==> config.mk <==
export PLATFORM = asap7
export DESIGN_NAME = crop_config_sched
export DESIGN_NICKNAME = d
export VERILOG_FILES = /design/src/rtl/crop_config_sched.sv
export SDC_FILE = /design/constraint.sdc
export NUM_CORES = 1
export LEC_CHECK = 0
export BUFFER_PORTS_ARGS = -buffer_cell BUFx3_ASAP7_75t_R
export CAP_MARGIN = 5
export CORE_MARGIN = 1.2
export CORE_UTILIZATION = 30
export CORNER = WC
export CTS_CLUSTER_DIAMETER = 50
export DETAILED_ROUTE_END_ITERATION = 12
export MAX_ROUTING_LAYER = M5
export PLACE_DENSITY_LB_ADDON = 0.25
export SYNTH_ARGS = -nofsm -noshare
export SYNTH_HDL_FRONTEND = slang
export SYNTH_SLANG_ARGS = --single-unit
==> constraint.sdc <==
# times in ps, capacitances in fF
create_clock -name CLK -period 2100 [get_ports CLK]
set_clock_uncertainty 20 [all_clocks]
set_input_delay 105 -clock CLK [delete_from_list [all_inputs] [get_ports CLK]]
set_output_delay 105 -clock CLK [all_outputs]
set_load 0.5 [all_outputs]
==> src/rtl/crop_config_sched.sv <==
// Crop window scheduler. CFG_* writes are held in a shadow register and
// committed only in vertical blanking. The active frame size is measured
// from DE/VSYNC. Define CROP_CLAMP_EN to clamp out-of-frame windows
// instead of rejecting them.
module crop_config_sched (
  input  logic        CLK,
  input  logic        RST_N,
  input  logic        DE_IN,
  input  logic        VSYNC_POS_IN,
  input  logic        HSYNC_POS_IN,
  input  logic        CFG_VALID,
  output logic        CFG_READY,
  input  logic        CFG_EN,
  input  logic [15:0] CFG_START_X,
  input  logic [15:0] CFG_START_Y,
  input  logic [15:0] CFG_WIDTH,
  input  logic [15:0] CFG_HEIGHT,
  output logic        CROP_EN,
  output logic [15:0] CROP_START_X,
  output logic [15:0] CROP_START_Y,
  output logic [15:0] CROP_WIDTH,
  output logic [15:0] CROP_HEIGHT,
  output logic [15:0] FRAME_WIDTH,
  output logic [15:0] FRAME_HEIGHT,
  output logic        MEAS_VALID,
  output logic        PENDING,
  output logic        CFG_ERR
);

  typedef enum logic [1:0] {IDLE = 2'd0, PEND = 2'd1, COMMIT = 2'd2} state_t;

  typedef struct packed {
    logic        en;
    logic [15:0] start_x;
    logic [15:0] start_y;
    logic [15:0] width;
    logic [15:0] height;
  } win_t;

  state_t      state_q, state_nxt;
  win_t        shadow_q, crop_q, commit_win;
  logic        vs_prev, de_prev;
  logic        vs_fall, vs_rise, de_fall, de_rise;
  logic        cfg_fire, ready_q, err_q, meas_q;
  logic        win_ok, commit_load, pending_c;
  logic [15:0] pix_cnt, line_cnt, frame_w_q, frame_h_q;
  logic [16:0] end_x, end_y;
  logic        unused_hsync;

  // HSYNC is monitored only; line boundaries are taken from DE.
  assign unused_hsync = HSYNC_POS_IN;

  assign vs_fall  = ~VSYNC_POS_IN & vs_prev;
  assign vs_rise  =  VSYNC_POS_IN & ~vs_prev;
  assign de_fall  = ~DE_IN & de_prev;
  assign de_rise  =  DE_IN & ~de_prev;
  assign cfg_fire = CFG_VALID & ready_q;

`ifdef CROP_CLAMP_EN
  // Returns {clamped_start, clamped_size} for one axis.
  function automatic logic [31:0] clamp_axis(input logic [15:0] start,
                                             input logic [15:0] size,
                                             input logic [15:0] frame);
    logic [15:0] s;
    logic [16:0] e;
    s = (start >= frame) ? ((frame == 16'd0) ? 16'd0 : frame - 16'd1) : start;
    e = {1'b0, s} + {1'b0, size};
    return {s, (e > {1'b0, frame}) ? frame - s : size};
  endfunction
`endif

  always_ff @(posedge CLK) begin
    // NOTE: synchronous reset; state and ready use non-blocking assignment so every reader sees the pre-edge value.
    if (!RST_N) begin
      state_q <= IDLE;
      ready_q <= 1'b0;
    end else begin
      state_q <= state_nxt;
      ready_q <= (state_nxt != COMMIT);
    end
  end

  always_comb begin
    // NOTE: default first so no path leaves state_nxt unassigned (no latch).
    state_nxt = state_q;
    case (state_q)
      IDLE:    if (cfg_fire) state_nxt = vs_fall ? COMMIT : PEND;
      PEND:    if (vs_fall)  state_nxt = COMMIT;
      COMMIT:  state_nxt = IDLE;
      default: state_nxt = IDLE;
    endcase
  end

  always_comb begin
    pending_c  = (state_q == PEND) || (state_q == COMMIT);
    // 17-bit sums so a start near 65535 cannot wrap into range.
    end_x      = {1'b0, shadow_q.start_x} + {1'b0, shadow_q.width};
    end_y      = {1'b0, shadow_q.start_y} + {1'b0, shadow_q.height};
    win_ok     = ~shadow_q.en | ~meas_q |
                 ((end_x <= {1'b0, frame_w_q}) & (end_y <= {1'b0, frame_h_q}));
    commit_win = shadow_q;
`ifdef CROP_CLAMP_EN
    commit_load = 1'b1;
    if (!win_ok) begin
      {commit_win.start_x, commit_win.width}  =
        clamp_axis(shadow_q.start_x, shadow_q.width, frame_w_q);
      {commit_win.start_y, commit_win.height} =
        clamp_axis(shadow_q.start_y, shadow_q.height, frame_h_q);
    end
`else
    commit_load = win_ok;
`endif
  end

  always_ff @(posedge CLK) begin
    if (!RST_N) begin
      vs_prev   <= 1'b0;
      de_prev   <= 1'b0;
      pix_cnt   <= '0;
      line_cnt  <= '0;
      frame_w_q <= '0;
      frame_h_q <= '0;
      meas_q    <= 1'b0;
      shadow_q  <= '0;
      crop_q    <= '0;
      err_q     <= 1'b0;
    end else begin
      vs_prev <= VSYNC_POS_IN;
      de_prev <= DE_IN;

      if (de_fall) begin
        frame_w_q <= pix_cnt;
        pix_cnt   <= '0;
      end else if (DE_IN) begin
        pix_cnt <= pix_cnt + 16'd1;
      end

      // A line starting on the vs_rise cycle belongs to the new frame.
      if (vs_rise) begin
        frame_h_q <= line_cnt;
        line_cnt  <= de_rise ? 16'd1 : 16'd0;
        if (line_cnt != 16'd0) meas_q <= 1'b1;
      end else if (de_rise) begin
        line_cnt <= line_cnt + 16'd1;
      end

      if (cfg_fire)
        shadow_q <= '{en: CFG_EN, start_x: CFG_START_X, start_y: CFG_START_Y,
                      width: CFG_WIDTH, height: CFG_HEIGHT};

      err_q <= 1'b0;
      if (state_q == COMMIT) begin
        if (commit_load) crop_q <= commit_win;
        err_q <= ~win_ok;
      end
    end
  end

  assign CFG_READY    = ready_q;
  assign CROP_EN      = crop_q.en;
  assign CROP_START_X = crop_q.start_x;
  assign CROP_START_Y = crop_q.start_y;
  assign CROP_WIDTH   = crop_q.width;
  assign CROP_HEIGHT  = crop_q.height;
  assign FRAME_WIDTH  = frame_w_q;
  assign FRAME_HEIGHT = frame_h_q;
  assign MEAS_VALID   = meas_q;
  assign PENDING      = pending_c;
  assign CFG_ERR      = err_q;

endmodule

Yosys cells after proc, flatten, opt, wreduce, memory -nomap -nowiden
Index checks and enable logic that the tools add are counted.
{"block": "classes", "n_addsub": 4, "order_cmp": 2, "n_eq_ne": 3, "mux": 7, "bitwise_logic": 16, "reduce_logical": 8}
{"op": "adder 16 x 16 -> 17 bit", "n": 2}
{"op": "<= comparator 17 x 16 -> 1 bit", "n": 2}
{"op": "adder 16 x 1 -> 16 bit, second input constant", "n": 2}
{"op": "2-to-1 mux 16 bit", "n": 2}
{"op": "nonzero test 16 bit", "n": 1}
{"op": "NOT 1 bit", "n": 8}
{"op": "AND 1 bit", "n": 6}
{"op": "2-to-1 mux 2 bit", "n": 3}
{"op": "AND reduction 2 bit", "n": 3}
{"op": "one-hot mux 2 bit (2 select lines)", "n": 1}
{"op": "== test 2 x 1 -> 1 bit, second input constant", "n": 1}
{"op": "== test 2 bit, second input constant", "n": 1}
{"op": "logical NOT 2 bit", "n": 1}
{"op": "!= test 2 bit, second input constant", "n": 1}
{"op": "OR 1 bit", "n": 2}
{"op": "nonzero test 2 bit", "n": 1}
{"op": "OR reduction 2 bit", "n": 1}
{"op": "logical OR 1 bit", "n": 1}
{"op": "2-to-1 mux 1 bit", "n": 1}
{"block": "word_totals", "regBits": 201, "inputBits": 71, "word_cells": 60}

Logic depth before layout (Yosys ltp)
Gate-level depths: netlist of the first run.
{"block": "logic_depth", "ltp_word": 6, "ltp_mapped": 15}

Worst setup path before layout of the first run
No wires, ideal clock.
{"block": "synth_timing", "kind": "flip-flop to flip-flop", "start": "reg shadow_q, in the netlist commit_win[17]", "end": "reg crop_q, in the netlist CROP_WIDTH[1]", "setup_time_ps": 29.8, "arrival_time_ps": 746.0, "required_time_ps": 2050.2, "slack_ps": 1304.2, "stages_incl_launch_ff": 14, "path_buffers": 2, "period_less_slack_ps": 795.8, "cell_sequence": "DFFHQNx1 > OA211x2 > OR5x1 > AOI21x1 > OR4x1 > AND4x1 > NAND2x1 > OR4x1 > OR5x1 > OA211x2 > AO221x1 > BUFx6f > BUFx12f > AOI221x1"}
{"block": "synth_via", "elab_chain_len": 5}
{"item": "from (decl)", "line": "41", "source": "win_t shadow_q, crop_q, commit_win;"}
{"item": "from (signal assigned)", "line": "148", "source": "shadow_q <= '{en: CFG_EN, start_x: CFG_START_X, start_y: CFG_START_Y,"}
{"item": "adder 16 x 16 -> 17 bit", "line": "97", "source": "end_x = {1'b0, shadow_q.start_x} + {1'b0, shadow_q.width};"}
{"item": "<= comparator 17 x 16 -> 1 bit", "line": "100", "source": "((end_x <= {1'b0, frame_w_q}) & (end_y <= {1'b0, frame_h_q}));"}
{"item": "AND 1 bit", "line": "100"}
{"item": "OR 1 bit", "line": "99", "source": "win_ok = ~shadow_q.en | ~meas_q |"}
{"item": "AND reduction 2 bit (no source line)"}
{"item": "to (signal assigned)", "line": "153", "source": "if (commit_load) crop_q <= commit_win;"}
{"item": "to (decl)", "line": "41"}
Several ways; a longest one is shown, not always the timed one.
A chain may end at the register's enable or synchronous reset.

Worst setup path in the final report of the first run
{"block": "layout_timing", "start": "reg shadow_q, in the netlist commit_win[32]", "end": "reg crop_q, in the netlist CROP_HEIGHT[3]"}
{"block": "layout_via", "elab_chain_len": 5}
{"item": "adder 16 x 16 -> 17 bit", "line": "98", "source": "end_y = {1'b0, shadow_q.start_y} + {1'b0, shadow_q.height};"}
{"item": "<= comparator 17 x 16 -> 1 bit", "line": "100"}
{"item": "AND 1 bit", "line": "100"}
{"item": "OR 1 bit", "line": "99"}
{"item": "AND reduction 2 bit (no source line)"}
No other way between the ends.

==> results of run 1 <==
area by class of cell:
| cell class | count | area, µm² | share of cell area (%) |
|---|---|---|---|
| multi-input combinational | 851 | 98.9 | 52.0 |
| sequential | 201 | 58.6 | 30.8 |
| timing repair buffer | 181 | 15.8 | 8.29 |
| clock buffer | 23 | 5.80 | 3.05 |
| inverter | 131 | 5.80 | 3.05 |
| tap | 180 | 5.25 | 2.76 |
| clock inverter | 1 | 0.0729 | 0.0383 |
per-stage QoR:
stage	cell area [µm²]	setup WS, ps	util (%)
3_5_place_dp	184	1062	31.1
6_report	190	1044	32.1
3_3_place_gp	184	1061	31.1
4_1_cts	190	1051	32.1
2_1_floorplan	179	1304	-
5_1_grt	190	1011	32.1
synthesized netlist by cell type, drive strengths merged, types with 5 or more instances:
cell type / count
OR5: 6
INV: 131
OR2: 27
XNOR2: 37
BUF: 200
DFFHQN: 201
OR3: 29
AOI21: 24
NAND3: 8
AND2: 51
AO21: 29
AOI22: 5
OAI21: 25
OR4: 12
NAND2: 149
OA21: 22
OA211: 115
AOI211: 9
AOI221: 66
AO221: 5
AND4: 18
MAJ: 19
NOR2: 21
XOR2: 34
AND3: 104
OA22: 6
registers in the layout, indices dropped and copies added, names as in the netlist, 2 cells and up:
name	flops
commit_win	65
CROP_HEIGHT	16
CROP_START_X	16
CROP_START_Y	16
CROP_WIDTH	16
FRAME_HEIGHT	16
FRAME_WIDTH	16
line_cnt	16
pix_cnt	16
state_q	2
metal layers:
layer  global-route usage (%)  wire, µm  vias to the layer above
M4                       1.72       266                      118
M1                          -         -                     4699
M3                       13.0      1920                      483
M7                          -         0                        -
M6                          -         0                        0
M2                       17.1      1920                     6759
M5                       1.69       139                        0
power by group through the flow:
stage / logic [mW] / clock network, mW / registers, mW
after CTS: 0.0467 / 0.0789 / 0.101
after floorplan: 0.0443 / 0 / 0.101
after global placement: 0.0462 / 0 / 0.104
final: 0.0465 / 0.0773 / 0.101
after global routing: 0.0489 / 0.0818 / 0.102
after detailed placement: 0.0465 / 0 / 0.104
layout by cell type (no fill, tap or decap), types with 4 or more instances in the layout:
cell type,count
OR4x1_ASAP7_75t_R,12
AO211x2_ASAP7_75t_R,4
OR5x1_ASAP7_75t_R,6
XNOR2x2_ASAP7_75t_R,34
OA211x2_ASAP7_75t_R,115
INVx1_ASAP7_75t_R,129
BUFx3_ASAP7_75t_R,174
BUFx2_ASAP7_75t_R,8
XOR2x2_ASAP7_75t_R,33
OA22x2_ASAP7_75t_R,6
OR2x2_ASAP7_75t_R,27
AOI221x1_ASAP7_75t_R,66
DFFHQNx1_ASAP7_75t_R,200
AND2x2_ASAP7_75t_R,51
NAND2x1_ASAP7_75t_R,149
AOI21x1_ASAP7_75t_R,24
OA21x2_ASAP7_75t_R,22
AO221x1_ASAP7_75t_R,4
AND3x1_ASAP7_75t_R,104
OR3x1_ASAP7_75t_R,29
OA222x2_ASAP7_75t_R,4
AOI22x1_ASAP7_75t_R,5
NOR2x1_ASAP7_75t_R,21
BUFx16f_ASAP7_75t_R,12
OAI21x1_ASAP7_75t_R,25
MAJx2_ASAP7_75t_R,19
AND4x1_ASAP7_75t_R,17
AO21x1_ASAP7_75t_R,29
NAND3x1_ASAP7_75t_R,8
AOI211x1_ASAP7_75t_R,9
kinds of logic (layout without fill, tap and decap cells):
group	count (synthesis)	after routing	synth area share [%]
AO/OA/AOI/OAI	328	328	25.2
XOR/XNOR	71	71	6.38
adder cells (fa/ha/maj)	21	21	1.62
buffers and inverters	331	336	12.2
flip-flops	201	201	32.7
AND/OR/NAND/NOR	431	431	21.9
worst max-delay path by stage:
stage                    from             end  slack (ps)  cells after the start
6_report       commit_win[32]  CROP_HEIGHT[3]        1044                     14
5_1_grt        commit_win[32]  CROP_HEIGHT[6]        1011                     14
4_1_cts        commit_win[32]  CROP_HEIGHT[3]        1051                     14
3_5_place_dp   commit_win[32]  CROP_HEIGHT[3]        1062                     14
3_3_place_gp   commit_win[32]  CROP_HEIGHT[0]        1061                     14
2_1_floorplan  commit_win[17]   CROP_WIDTH[1]        1304                     13
==> metrics.md, run 1 <==
| Metric | Value |
|---|---|
| Number of setup violations in the final report | `0` |
| Layout area overhead | `6.06%` |
| Clock tree from TritonCTS | `done` |
| Mean routed wirelength per cell | `2.71 µm` |
| Worst hold start | `VSYNC_POS_IN` |
| Max-slew violations | `0` |
| Antenna-violating nets left | `0` |
| Int Pwr | `0.163 mW` |
| Crit Reg-Reg Endpoint | `CROP_HEIGHT[3]` |
| Insertion delay to the later sink of the worst-skew pair | `117 ps` |
| Measured slew at the worst slew-check pin | `290 ps` |
| Detail Placement HPWL | `3140 µm` |
| Maximum number of buffers from clock root to sink | `3` |
| Fraction of power consumed by sequential logic | `45.0%` |
| RD Place Congestion | `0.588` |
| Net switching fraction of the power | `26.3%` |
| Number of instances in the synthesized netlist | `1383` |
| Syn Nets | `1456` |
| Number of cells upsized or downsized after cts | `0` |
| Number of distinct library cell variants in the gate-level netlist after synthesis | `45` |
| Die ar. | `721 µm²` |
| Number of cell rows | `90` |
| Fraction of registers with async set/reset | `0%` |
| IO Count | `172` |
| Critical path type | `reg -> reg` |
| VDD IR max | `0.000438 V` |
| Number of buffers created by CTS | `14` |
| RSZ-0062 raised after global routing | `false` |
| Vias in the first global route | `11200` |
| Chip Height | `26.9 µm` |
| Number of warnings issued by yosys | `1` |
| Worst Hold Path Cells | `2` |
| Slowest cell on crit path | `BUFx3_ASAP7_75t_R` |
| Maximum net fanout on the critical path | `45` |
| Most area-consuming cells after synthesis | `DFFHQNx1_ASAP7_75t_R, AOI221x1_ASAP7_75t_R, OA211x2_ASAP7_75t_R, BUFx2_ASAP7_75t_R, NAND2x1_ASAP7_75t_R` |
| First-pass GRT wire length | `6410 µm` |
| Critical Path, Cell by Cell | `OR2x2, FAx1, INVx1, MAJx2, OA21x2, OA21x2, OA21x2, XNOR2x2, OA222x2, AND5x1, AO221x1, AO221x2, BUFx3, AOI221x1` |
| Cell area after synthesis | `179 µm²` |
| CP Buf/Inv Count | `2` |
| Count of non-filler cells in the finished layout | `1568` |
| Switching power | `0.0593 mW` |
| DRC Markers | `0` |
| FF-to-FF Start | `commit_win[32]` |
| Family with the most delay on the worst path | `compound AO/OA/AOI/OAI gates` |
| Mean cell area of the mapped netlist | `0.130 µm²` |
| Worst EP required | `2179 ps` |
| Number of clock sinks | `201` |
| Post-layout minimum cycle time | `1056 ps` |
| Number of levels the H-tree was split into | `1` |
| Aggregate negative setup slack | `0 ps` |
| Worst-path clk slew | `21 ps` |
| Power Total | `0.225 mW` |
| Placeable core region | `593 µm²` |
| Max-Cap Viols | `0` |
| Clock network fraction of design power | `34.3%` |
| Largest stage delay on the critical path | `134 ps` |
| Share of the synthesized area in the top cell type | `32.7%` |
| Number of buffers inserted by post-CTS setup repair | `0` |
| All-Layer GR Usage | `8.95%` |
| End point of the worst hold path | `vs_prev` |
| Reg2Reg Depth | `14` |
| Fmax | `947 MHz` |
| Average vias per placed instance | `7.69` |
| Number of register bits inferred by synthesis | `201` |
| Leakage | `2450 nW` |
| Sequential element share of the synthesized area | `32.7%` |
| Pin count of the biggest net entering global routing | `68` |
| Initial drt markers | `261` |
| Routed WL | `4250 µm` |
| Max-slew headroom | `9.41%` |
| Final Hold Vio Count | `0` |
| Post-Route Hold Slack | `7.86 ps` |
| Port buffer count | `170` |
| Filler cells | `2744` |
| Critical path endpoint category | `flip-flop` |
| Antenna diode count | `0` |
| Type of element launching the critical path | `flip-flop` |
| Clock root cell | `BUFx8_ASAP7_75t_R` |
| Share of cells above drive strength 1 | `38.3%` |
| Cell taking the most area after synthesis | `DFFHQNx1_ASAP7_75t_R` |
| Internal reg-to-reg setup slack | `1044 ps` |
| Initial standard-cell utilization of the core | `30.2%` |
| First-pass detailed-route iteration total | `3` |
| Die Width | `26.9 µm` |
| Final layout net count | `1453` |
| Congestion Overflow GR | `0` |
| Total placed cells including tap cells | `1544` |
| Cts-stage hold buffer count | `0` |
| Power per unit of standard cell area | `1180 nW/µm²` |
| Vias post-DR | `12100` |
| Critical path arrival | `1135 ps` |
| Final cycle utilization of the critical path | `50.3%` |
| Part of the total power dissipated in combinational logic | `20.7%` |
| Status | `complete, no violations` |
| Most used flip-flop cell after synthesis | `DFFHQNx1_ASAP7_75t_R` |
| Class of the tightest hold or removal check | `in -> reg` |
| Cell occurring most often along the worst timing path | `OA21x2_ASAP7_75t_R` |
(Power assumes the default switching activity.)
==> run 2, diff against run 1 <==
ABC_AREA = 1   (was default)
clock period = 1017 ps   (was 2100 ps; I/O delays follow)
==> metrics.md, run 2 <==
| Metric | Value |
|---|---|
| Placeable core region | `663 µm²` |
| Antenna diode count | `0` |
| Cts-stage hold buffer count | `200` |
| Clock tree from TritonCTS | `done` |
| Highest-count cells in the layout ignoring fill and taps | `INVx1_ASAP7_75t_R, BUFx2_ASAP7_75t_R, DFFHQNx1_ASAP7_75t_R, OA21x2_ASAP7_75t_R, AOI21x1_ASAP7_75t_R` |
| Fraction of registers with async set/reset | `0%` |
| Pin count of the biggest net entering global routing | `63` |
| Total placed cells including tap cells | `2029` |
| M2 Wirelength | `2360 µm` |
| Number of cells upsized or downsized after cts | `0` |
| All-Layer GR Usage | `9.87%` |
| Number of setup violations in the final report | `0` |
| RD Place Congestion | `0.621` |
| Max-Cap Viols | `0` |
| Final Hold Vio Count | `0` |
| Family with the most delay on the worst path | `simple AND/OR/NAND/NOR gates` |
| Number of cell rows | `95` |
| First-pass GRT wire length | `7790 µm` |
| IO Count | `172` |
| Critical path type | `reg -> reg` |
| Sequential element share of the synthesized area | `29.0%` |
| Most used flip-flop cell after synthesis | `DFFHQNx1_ASAP7_75t_R` |
| Post-layout util | `35.9%` |
| Share of the synthesized area in the top cell type | `29.0%` |
| Cell area after synthesis | `202 µm²` |
| Post-layout minimum cycle time | `935 ps` |
| VDD IR max | `0.00102 V` |
| Mean routed wirelength per cell | `2.27 µm` |
| Worst-path clk slew | `22 ps` |
| Clock root cell | `BUFx8_ASAP7_75t_R` |
| DRC Markers | `0` |
| Count of non-filler cells in the finished layout | `2254` |
| Type of element launching the critical path | `flip-flop` |
| Max-slew violations | `0` |
| Average vias per placed instance | `6.66` |
| Power Total | `0.496 mW` |
| Number of clock sinks | `201` |
| Port buffer count | `170` |
| Number of warnings issued by yosys | `1` |
| Cell taking the most area after synthesis | `DFFHQNx1_ASAP7_75t_R` |
| Number of distinct library cell variants in the gate-level netlist after synthesis | `35` |
| Critical path arrival | `1015 ps` |
| Detail Placement HPWL | `3930 µm` |
| Internal reg-to-reg setup slack | `82 ps` |
| Die ar. | `804 µm²` |
| Congestion Overflow GR | `0` |
| First-pass detailed-route iteration total | `6` |
| Max FFs per register | `65` |
| Leakage | `3050 nW` |
| Dominant cell by count in the synthesized netlist | `INVx1_ASAP7_75t_R` |
| Routed wire length on M3 | `2280 µm` |
| Number of instances in the synthesized netlist | `1687` |
| Power per unit of standard cell area | `2080 nW/µm²` |
| Critical path endpoint category | `flip-flop` |
| Maximum net fanout on the critical path | `46` |
| Routed WL | `5120 µm` |
| Sequential cell area | `58.6 µm²` |
| Share of cells above drive strength 1 | `36.6%` |
| Area taken by multi-input logic gates | `123 µm²` |
| Number of levels the H-tree was split into | `1` |
| Insertion delay to the later sink of the worst-skew pair | `121 ps` |
| Vias in the first global route | `14200` |
| Vias post-DR | `15000` |
| Chip Height | `28.4 µm` |
| Critical Path, Cell by Cell | `NOR2x1, INVx1, FAx1, INVx1, OAI21x1, NAND2x1, OAI21x1, NOR2x1, OAI21x1, NAND2x1, NAND2x1, NOR2x1, NAND3x1, NOR2x1, AOI21x1, OAI21x1, BUFx6f, NAND3x1, AOI21x1` |
| Number of buffers inserted by post-CTS setup repair | `0` |
| Largest stage delay on the critical path | `103 ps` |
| Die Width | `28.4 µm` |
| Leading cell type in the layout, fill and taps excluded | `INVx1_ASAP7_75t_R` |
| Filler cells | `3310` |
| Slowest cell on crit path | `DFFHQNx1_ASAP7_75t_R` |
| Max-slew headroom | `2.95%` |
| Number of register bits inferred by synthesis | `201` |
| Most numerous cell types in the synthesized netlist | `INVx1_ASAP7_75t_R, DFFHQNx1_ASAP7_75t_R, OA21x2_ASAP7_75t_R, AOI21x1_ASAP7_75t_R, NAND2x1_ASAP7_75t_R` |
| Detailed-routed wire length on M4 | `345 µm` |
| Initial drt markers | `214` |
| Final layout net count | `2082` |
| Aggregate negative setup slack | `0 ps` |
| Most area-consuming cells after synthesis | `DFFHQNx1_ASAP7_75t_R, OA21x2_ASAP7_75t_R, AOI21x1_ASAP7_75t_R, OAI21x1_ASAP7_75t_R, NAND2x1_ASAP7_75t_R` |
| Maximum number of buffers from clock root to sink | `3` |
| Measured slew at the worst slew-check pin | `311 ps` |
| Status | `complete, no violations` |
| Layout area overhead | `17.9%` |
| Mean cell area of the mapped netlist | `0.120 µm²` |
| Antenna-violating nets left | `0` |
| Post-Route Hold Slack | `6.97 ps` |
| Initial standard-cell utilization of the core | `30.5%` |
| Fmax | `1070 MHz` |
| Syn Nets | `1760` |
| CP Buf/Inv Count | `3` |
| RSZ-0062 raised after global routing | `false` |
| Worst EP required | `1097 ps` |
| Class of the tightest hold or removal check | `in -> reg` |
| Final cycle utilization of the critical path | `91.9%` |
| Number of buffers created by CTS | `14` |
-- run 2: routing by layer --
| layer | GRT usage (%) | vias up | share of wire (%) |
|---|---|---|---|
| M1 | - | 6067 | - |
| M2 | 19.6 | 8279 | 46 |
| M3 | 14.4 | 561 | 45 |
| M4 | 1.80 | 100 | 6.7 |
| M5 | 1.19 | 0 | 2.5 |
| M6 | - | 0 | 0 |
| M7 | - | - | 0 |
-- run 2: per-stage QoR --
step | worst slack (ps) | instance area [µm²]
finish | 82.0 | 238
global route | 32.2 | 238
CTS | 87.4 | 238
detailed placement | 99.2 | 218
global placement | 112 | 218
floorplan | 233 | 202
-- run 2: worst reg2reg max path, stage by stage, from the launching register on --
cell	delay (ps)
DFFHQNx1_ASAP7_75t_R	103
NOR2x1_ASAP7_75t_R	34
INVx1_ASAP7_75t_R	25
FAx1_ASAP7_75t_R	75
INVx1_ASAP7_75t_R	51
OAI21x1_ASAP7_75t_R	48
NAND2x1_ASAP7_75t_R	25
OAI21x1_ASAP7_75t_R	55
NOR2x1_ASAP7_75t_R	53
OAI21x1_ASAP7_75t_R	38
NAND2x1_ASAP7_75t_R	21
NAND2x1_ASAP7_75t_R	36
NOR2x1_ASAP7_75t_R	38
NAND3x1_ASAP7_75t_R	33
NOR2x1_ASAP7_75t_R	23
AOI21x1_ASAP7_75t_R	25
OAI21x1_ASAP7_75t_R	26
BUFx6f_ASAP7_75t_R	61
NAND3x1_ASAP7_75t_R	104
AOI21x1_ASAP7_75t_R	24
-- run 2: logic make-up (layout without fill, tap and decap cells) --
group                    after synthesis  after routing  share of synthesized area, %
AO/OA/AOI/OAI                        571            571                          31.4
XOR/XNOR                              61             61                          4.84
adder cells (fa/ha/maj)               10             10                         0.722
buffers and inverters                380            709                          10.2
flip-flops                           201            201                          29.0
AND/OR/NAND/NOR                      464            464                          23.7
-- run 2: area by class of cell --
type	count	share of cell area, %
sequential	201	24.6
inverter	299	5.57
clock buffer	19	2.24
tap	238	2.91
multi-input combinational	1106	51.5
clock inverter	4	0.135
timing repair buffer	387	13.0
-- run 2: power by group --
group	switching (mW)	internal, mW	leakage [nW]
logic	0.0729	0.0600	2400
clock network	0.0706	0.0878	120
registers	0.00822	0.193	528
-- run 2: final timing paths --
path                       start  depth (start not counted)              to
setup reg to reg  commit_win[48]                         19  CROP_HEIGHT[5]
hold reg to reg   FRAME_WIDTH[1]                          1  FRAME_WIDTH[1]
setup / recovery  commit_win[48]                         19  CROP_HEIGHT[5]
hold / removal             DE_IN                          5      pix_cnt[1]
==> run 3, diff against run 2 <==
ABC_AREA = 0   (was 1)
==> metrics.md, run 3 (synthesized netlist as in run 1, its figures left out) <==
| Metric | Value |
|---|---|
| Status | `complete, no violations` |
| Critical path endpoint category | `flip-flop` |
| Final worst-path setup slack | `92.8 ps` |
| Vias post-DR | `12700` |
| GR Util M2 | `17.4%` |
| Leakage | `2610 nW` |
| Final Hold Vio Count | `0` |
| Int Pwr | `0.340 mW` |
| Fmax | `1080 MHz` |
| Fraction of power consumed by sequential logic | `44.0%` |
| Initial standard-cell utilization of the core | `30.2%` |
| M3 usage | `13.7%` |
| Filler cells | `2838` |
| Number of cells upsized or downsized after cts | `0` |
| Class of the tightest hold or removal check | `in -> reg` |
| Max-Cap Viols | `0` |
| Die ar. | `721 µm²` |
| Worst EP required | `1081 ps` |
| Clock network fraction of design power | `34.3%` |
| Total placed instance area | `185 µm²` |
| Part of the total power dissipated in combinational logic | `21.7%` |
| Final layout net count | `1602` |
| RD Place Congestion | `0.596` |
| Layout area overhead | `12.6%` |
| Critical path type | `reg -> reg` |
| RSZ-0062 raised after global routing | `false` |
| Power per unit of standard cell area | `2340 nW/µm²` |
| Chip Height | `26.9 µm` |
| Port buffer count | `170` |
| VDD IR max | `0.000985 V` |
| Die Width | `26.9 µm` |
| Placeable core region | `593 µm²` |
| Share of cells above drive strength 1 | `44.2%` |
| Count of non-filler cells in the finished layout | `1716` |
| Number of clock sinks | `201` |
| Highest-count cells in the layout ignoring fill and taps | `DFFHQNx1_ASAP7_75t_R, BUFx3_ASAP7_75t_R, BUFx2_ASAP7_75t_R` |
| Total placed cells including tap cells | `1551` |
| Insertion delay to the later sink of the worst-skew pair | `121 ps` |
| Critical path arrival | `988 ps` |
| Clock tree from TritonCTS | `done` |
| First-pass GRT wire length | `6570 µm` |
| Layer carrying the most global-route usage | `M2` |
| All-Layer GR Usage | `9.07%` |
| Clock root cell | `BUFx8_ASAP7_75t_R` |
| Congestion Overflow GR | `0` |
| Average vias per placed instance | `7.39` |
| GR Util M4 | `1.14%` |
| Maximum number of buffers from clock root to sink | `3` |
| Detail Placement HPWL | `3140 µm` |
| Number of cell rows | `90` |
| Antenna diode count | `0` |
| Number of buffers created by CTS | `15` |
| First-pass detailed-route iteration total | `6` |
| Max FFs per register | `65` |
| Max-slew headroom | `15.1%` |
| Aggregate negative setup slack | `0 ps` |
| Number of setup violations in the final report | `0` |
| Max-slew violations | `0` |
| DRC Markers | `0` |
| IO Count | `172` |
| Internal reg-to-reg setup slack | `93 ps` |
| Initial drt markers | `246` |
| Worst-path clk slew | `22 ps` |
| Antenna-violating nets left | `0` |
| Net switching fraction of the power | `27.4%` |
| Routed WL | `4300 µm` |
| Switching power | `0.129 mW` |
| Design area | `202 µm²` |
| Leading cell type in the layout, fill and taps excluded | `DFFHQNx1_ASAP7_75t_R` |
| Measured slew at the worst slew-check pin | `272 ps` |
| Type of element launching the critical path | `flip-flop` |
| Number of levels the H-tree was split into | `1` |
| Worst setup slack after placement | `105 ps` |
| Final cycle utilization of the critical path | `90.9%` |
| Maximum net fanout on the critical path | `16` |
| Mean routed wirelength per cell | `2.50 µm` |
| Post-layout minimum cycle time | `924 ps` |
| Pin count of the biggest net entering global routing | `100` |
| Vias in the first global route | `11900` |
run 3: repair_timing:
item	4_1_cts	5_1_grt
setup buffers	0	0
hold buffers	141	0
endpoints found under the hold margin	73	0
run 3: area by class of cell:
cell class	instances	area (µm²)	share of cell area, %
inverters	131	5.80	2.87
clock buffers	21	5.48	2.72
well taps	180	5.25	2.60
repair buffers	329	26.8	13.3
multi-input cells	851	98.9	49.0
flip-flops and latches	201	58.6	29.0
clock inverters	3	0.991	0.491
run 3: power by group through the flow:
stage	Clock [mW]	Combinational, mW	Sequential (mW)
2_1_floorplan	0	0.0897	0.207
3_3_place_gp	0	0.0947	0.214
3_5_place_dp	0	0.0952	0.214
4_1_cts	0.165	0.103	0.208
5_1_grt	0.171	0.108	0.209
6_report	0.162	0.102	0.208
run 3: path summary, 6_finish.rpt:
check                                    start                to  cells past startpoint
worst min register to register         CROP_EN           CROP_EN                      1
worst min-delay path                     RST_N    commit_win[63]                      3
worst max-delay path            commit_win[17]  CROP_START_Y[15]                     12
worst max register to register  commit_win[17]  CROP_START_Y[15]                     12
run 3: per-layer routing:
| metal | part of all wire (%) | up-vias | wire, µm |
|---|---|---|---|
| M1 | - | 4997 | - |
| M4 | 4.9 | 128 | 211 |
| M2 | 45 | 7053 | 1950 |
| M3 | 47 | 508 | 2000 |
| M7 | 0 | - | 0 |
| M6 | 0 | 0 | 0 |
| M5 | 3.1 | 0 | 135 |
run 3: per-stage QoR:
step           utilization (%)  total power, mW  hold slack (ps)
2_1_floorplan                -            0.297             41.8
4_1_cts                   34.0            0.476            0.853
3_3_place_gp              31.2            0.308             64.6
5_1_grt                   34.0            0.487            0.666
3_5_place_dp              31.2            0.309             66.1
6_report                  34.0            0.472             6.50
run 3: critical path, cell delays in order, from the launching register on:
cell                  delay, ps
DFFHQNx1_ASAP7_75t_R        109
OA211x2_ASAP7_75t_R          81
OR5x1_ASAP7_75t_R            99
AOI21x1_ASAP7_75t_R          59
OR4x1_ASAP7_75t_R            42
AND4x1_ASAP7_75t_R           60
NAND2x1_ASAP7_75t_R          19
OR4x1_ASAP7_75t_R            63
OR5x1_ASAP7_75t_R            61
OA211x2_ASAP7_75t_R          57
AO221x2_ASAP7_75t_R         104
BUFx5_ASAP7_75t_R            79
AOI221x1_ASAP7_75t_R         29
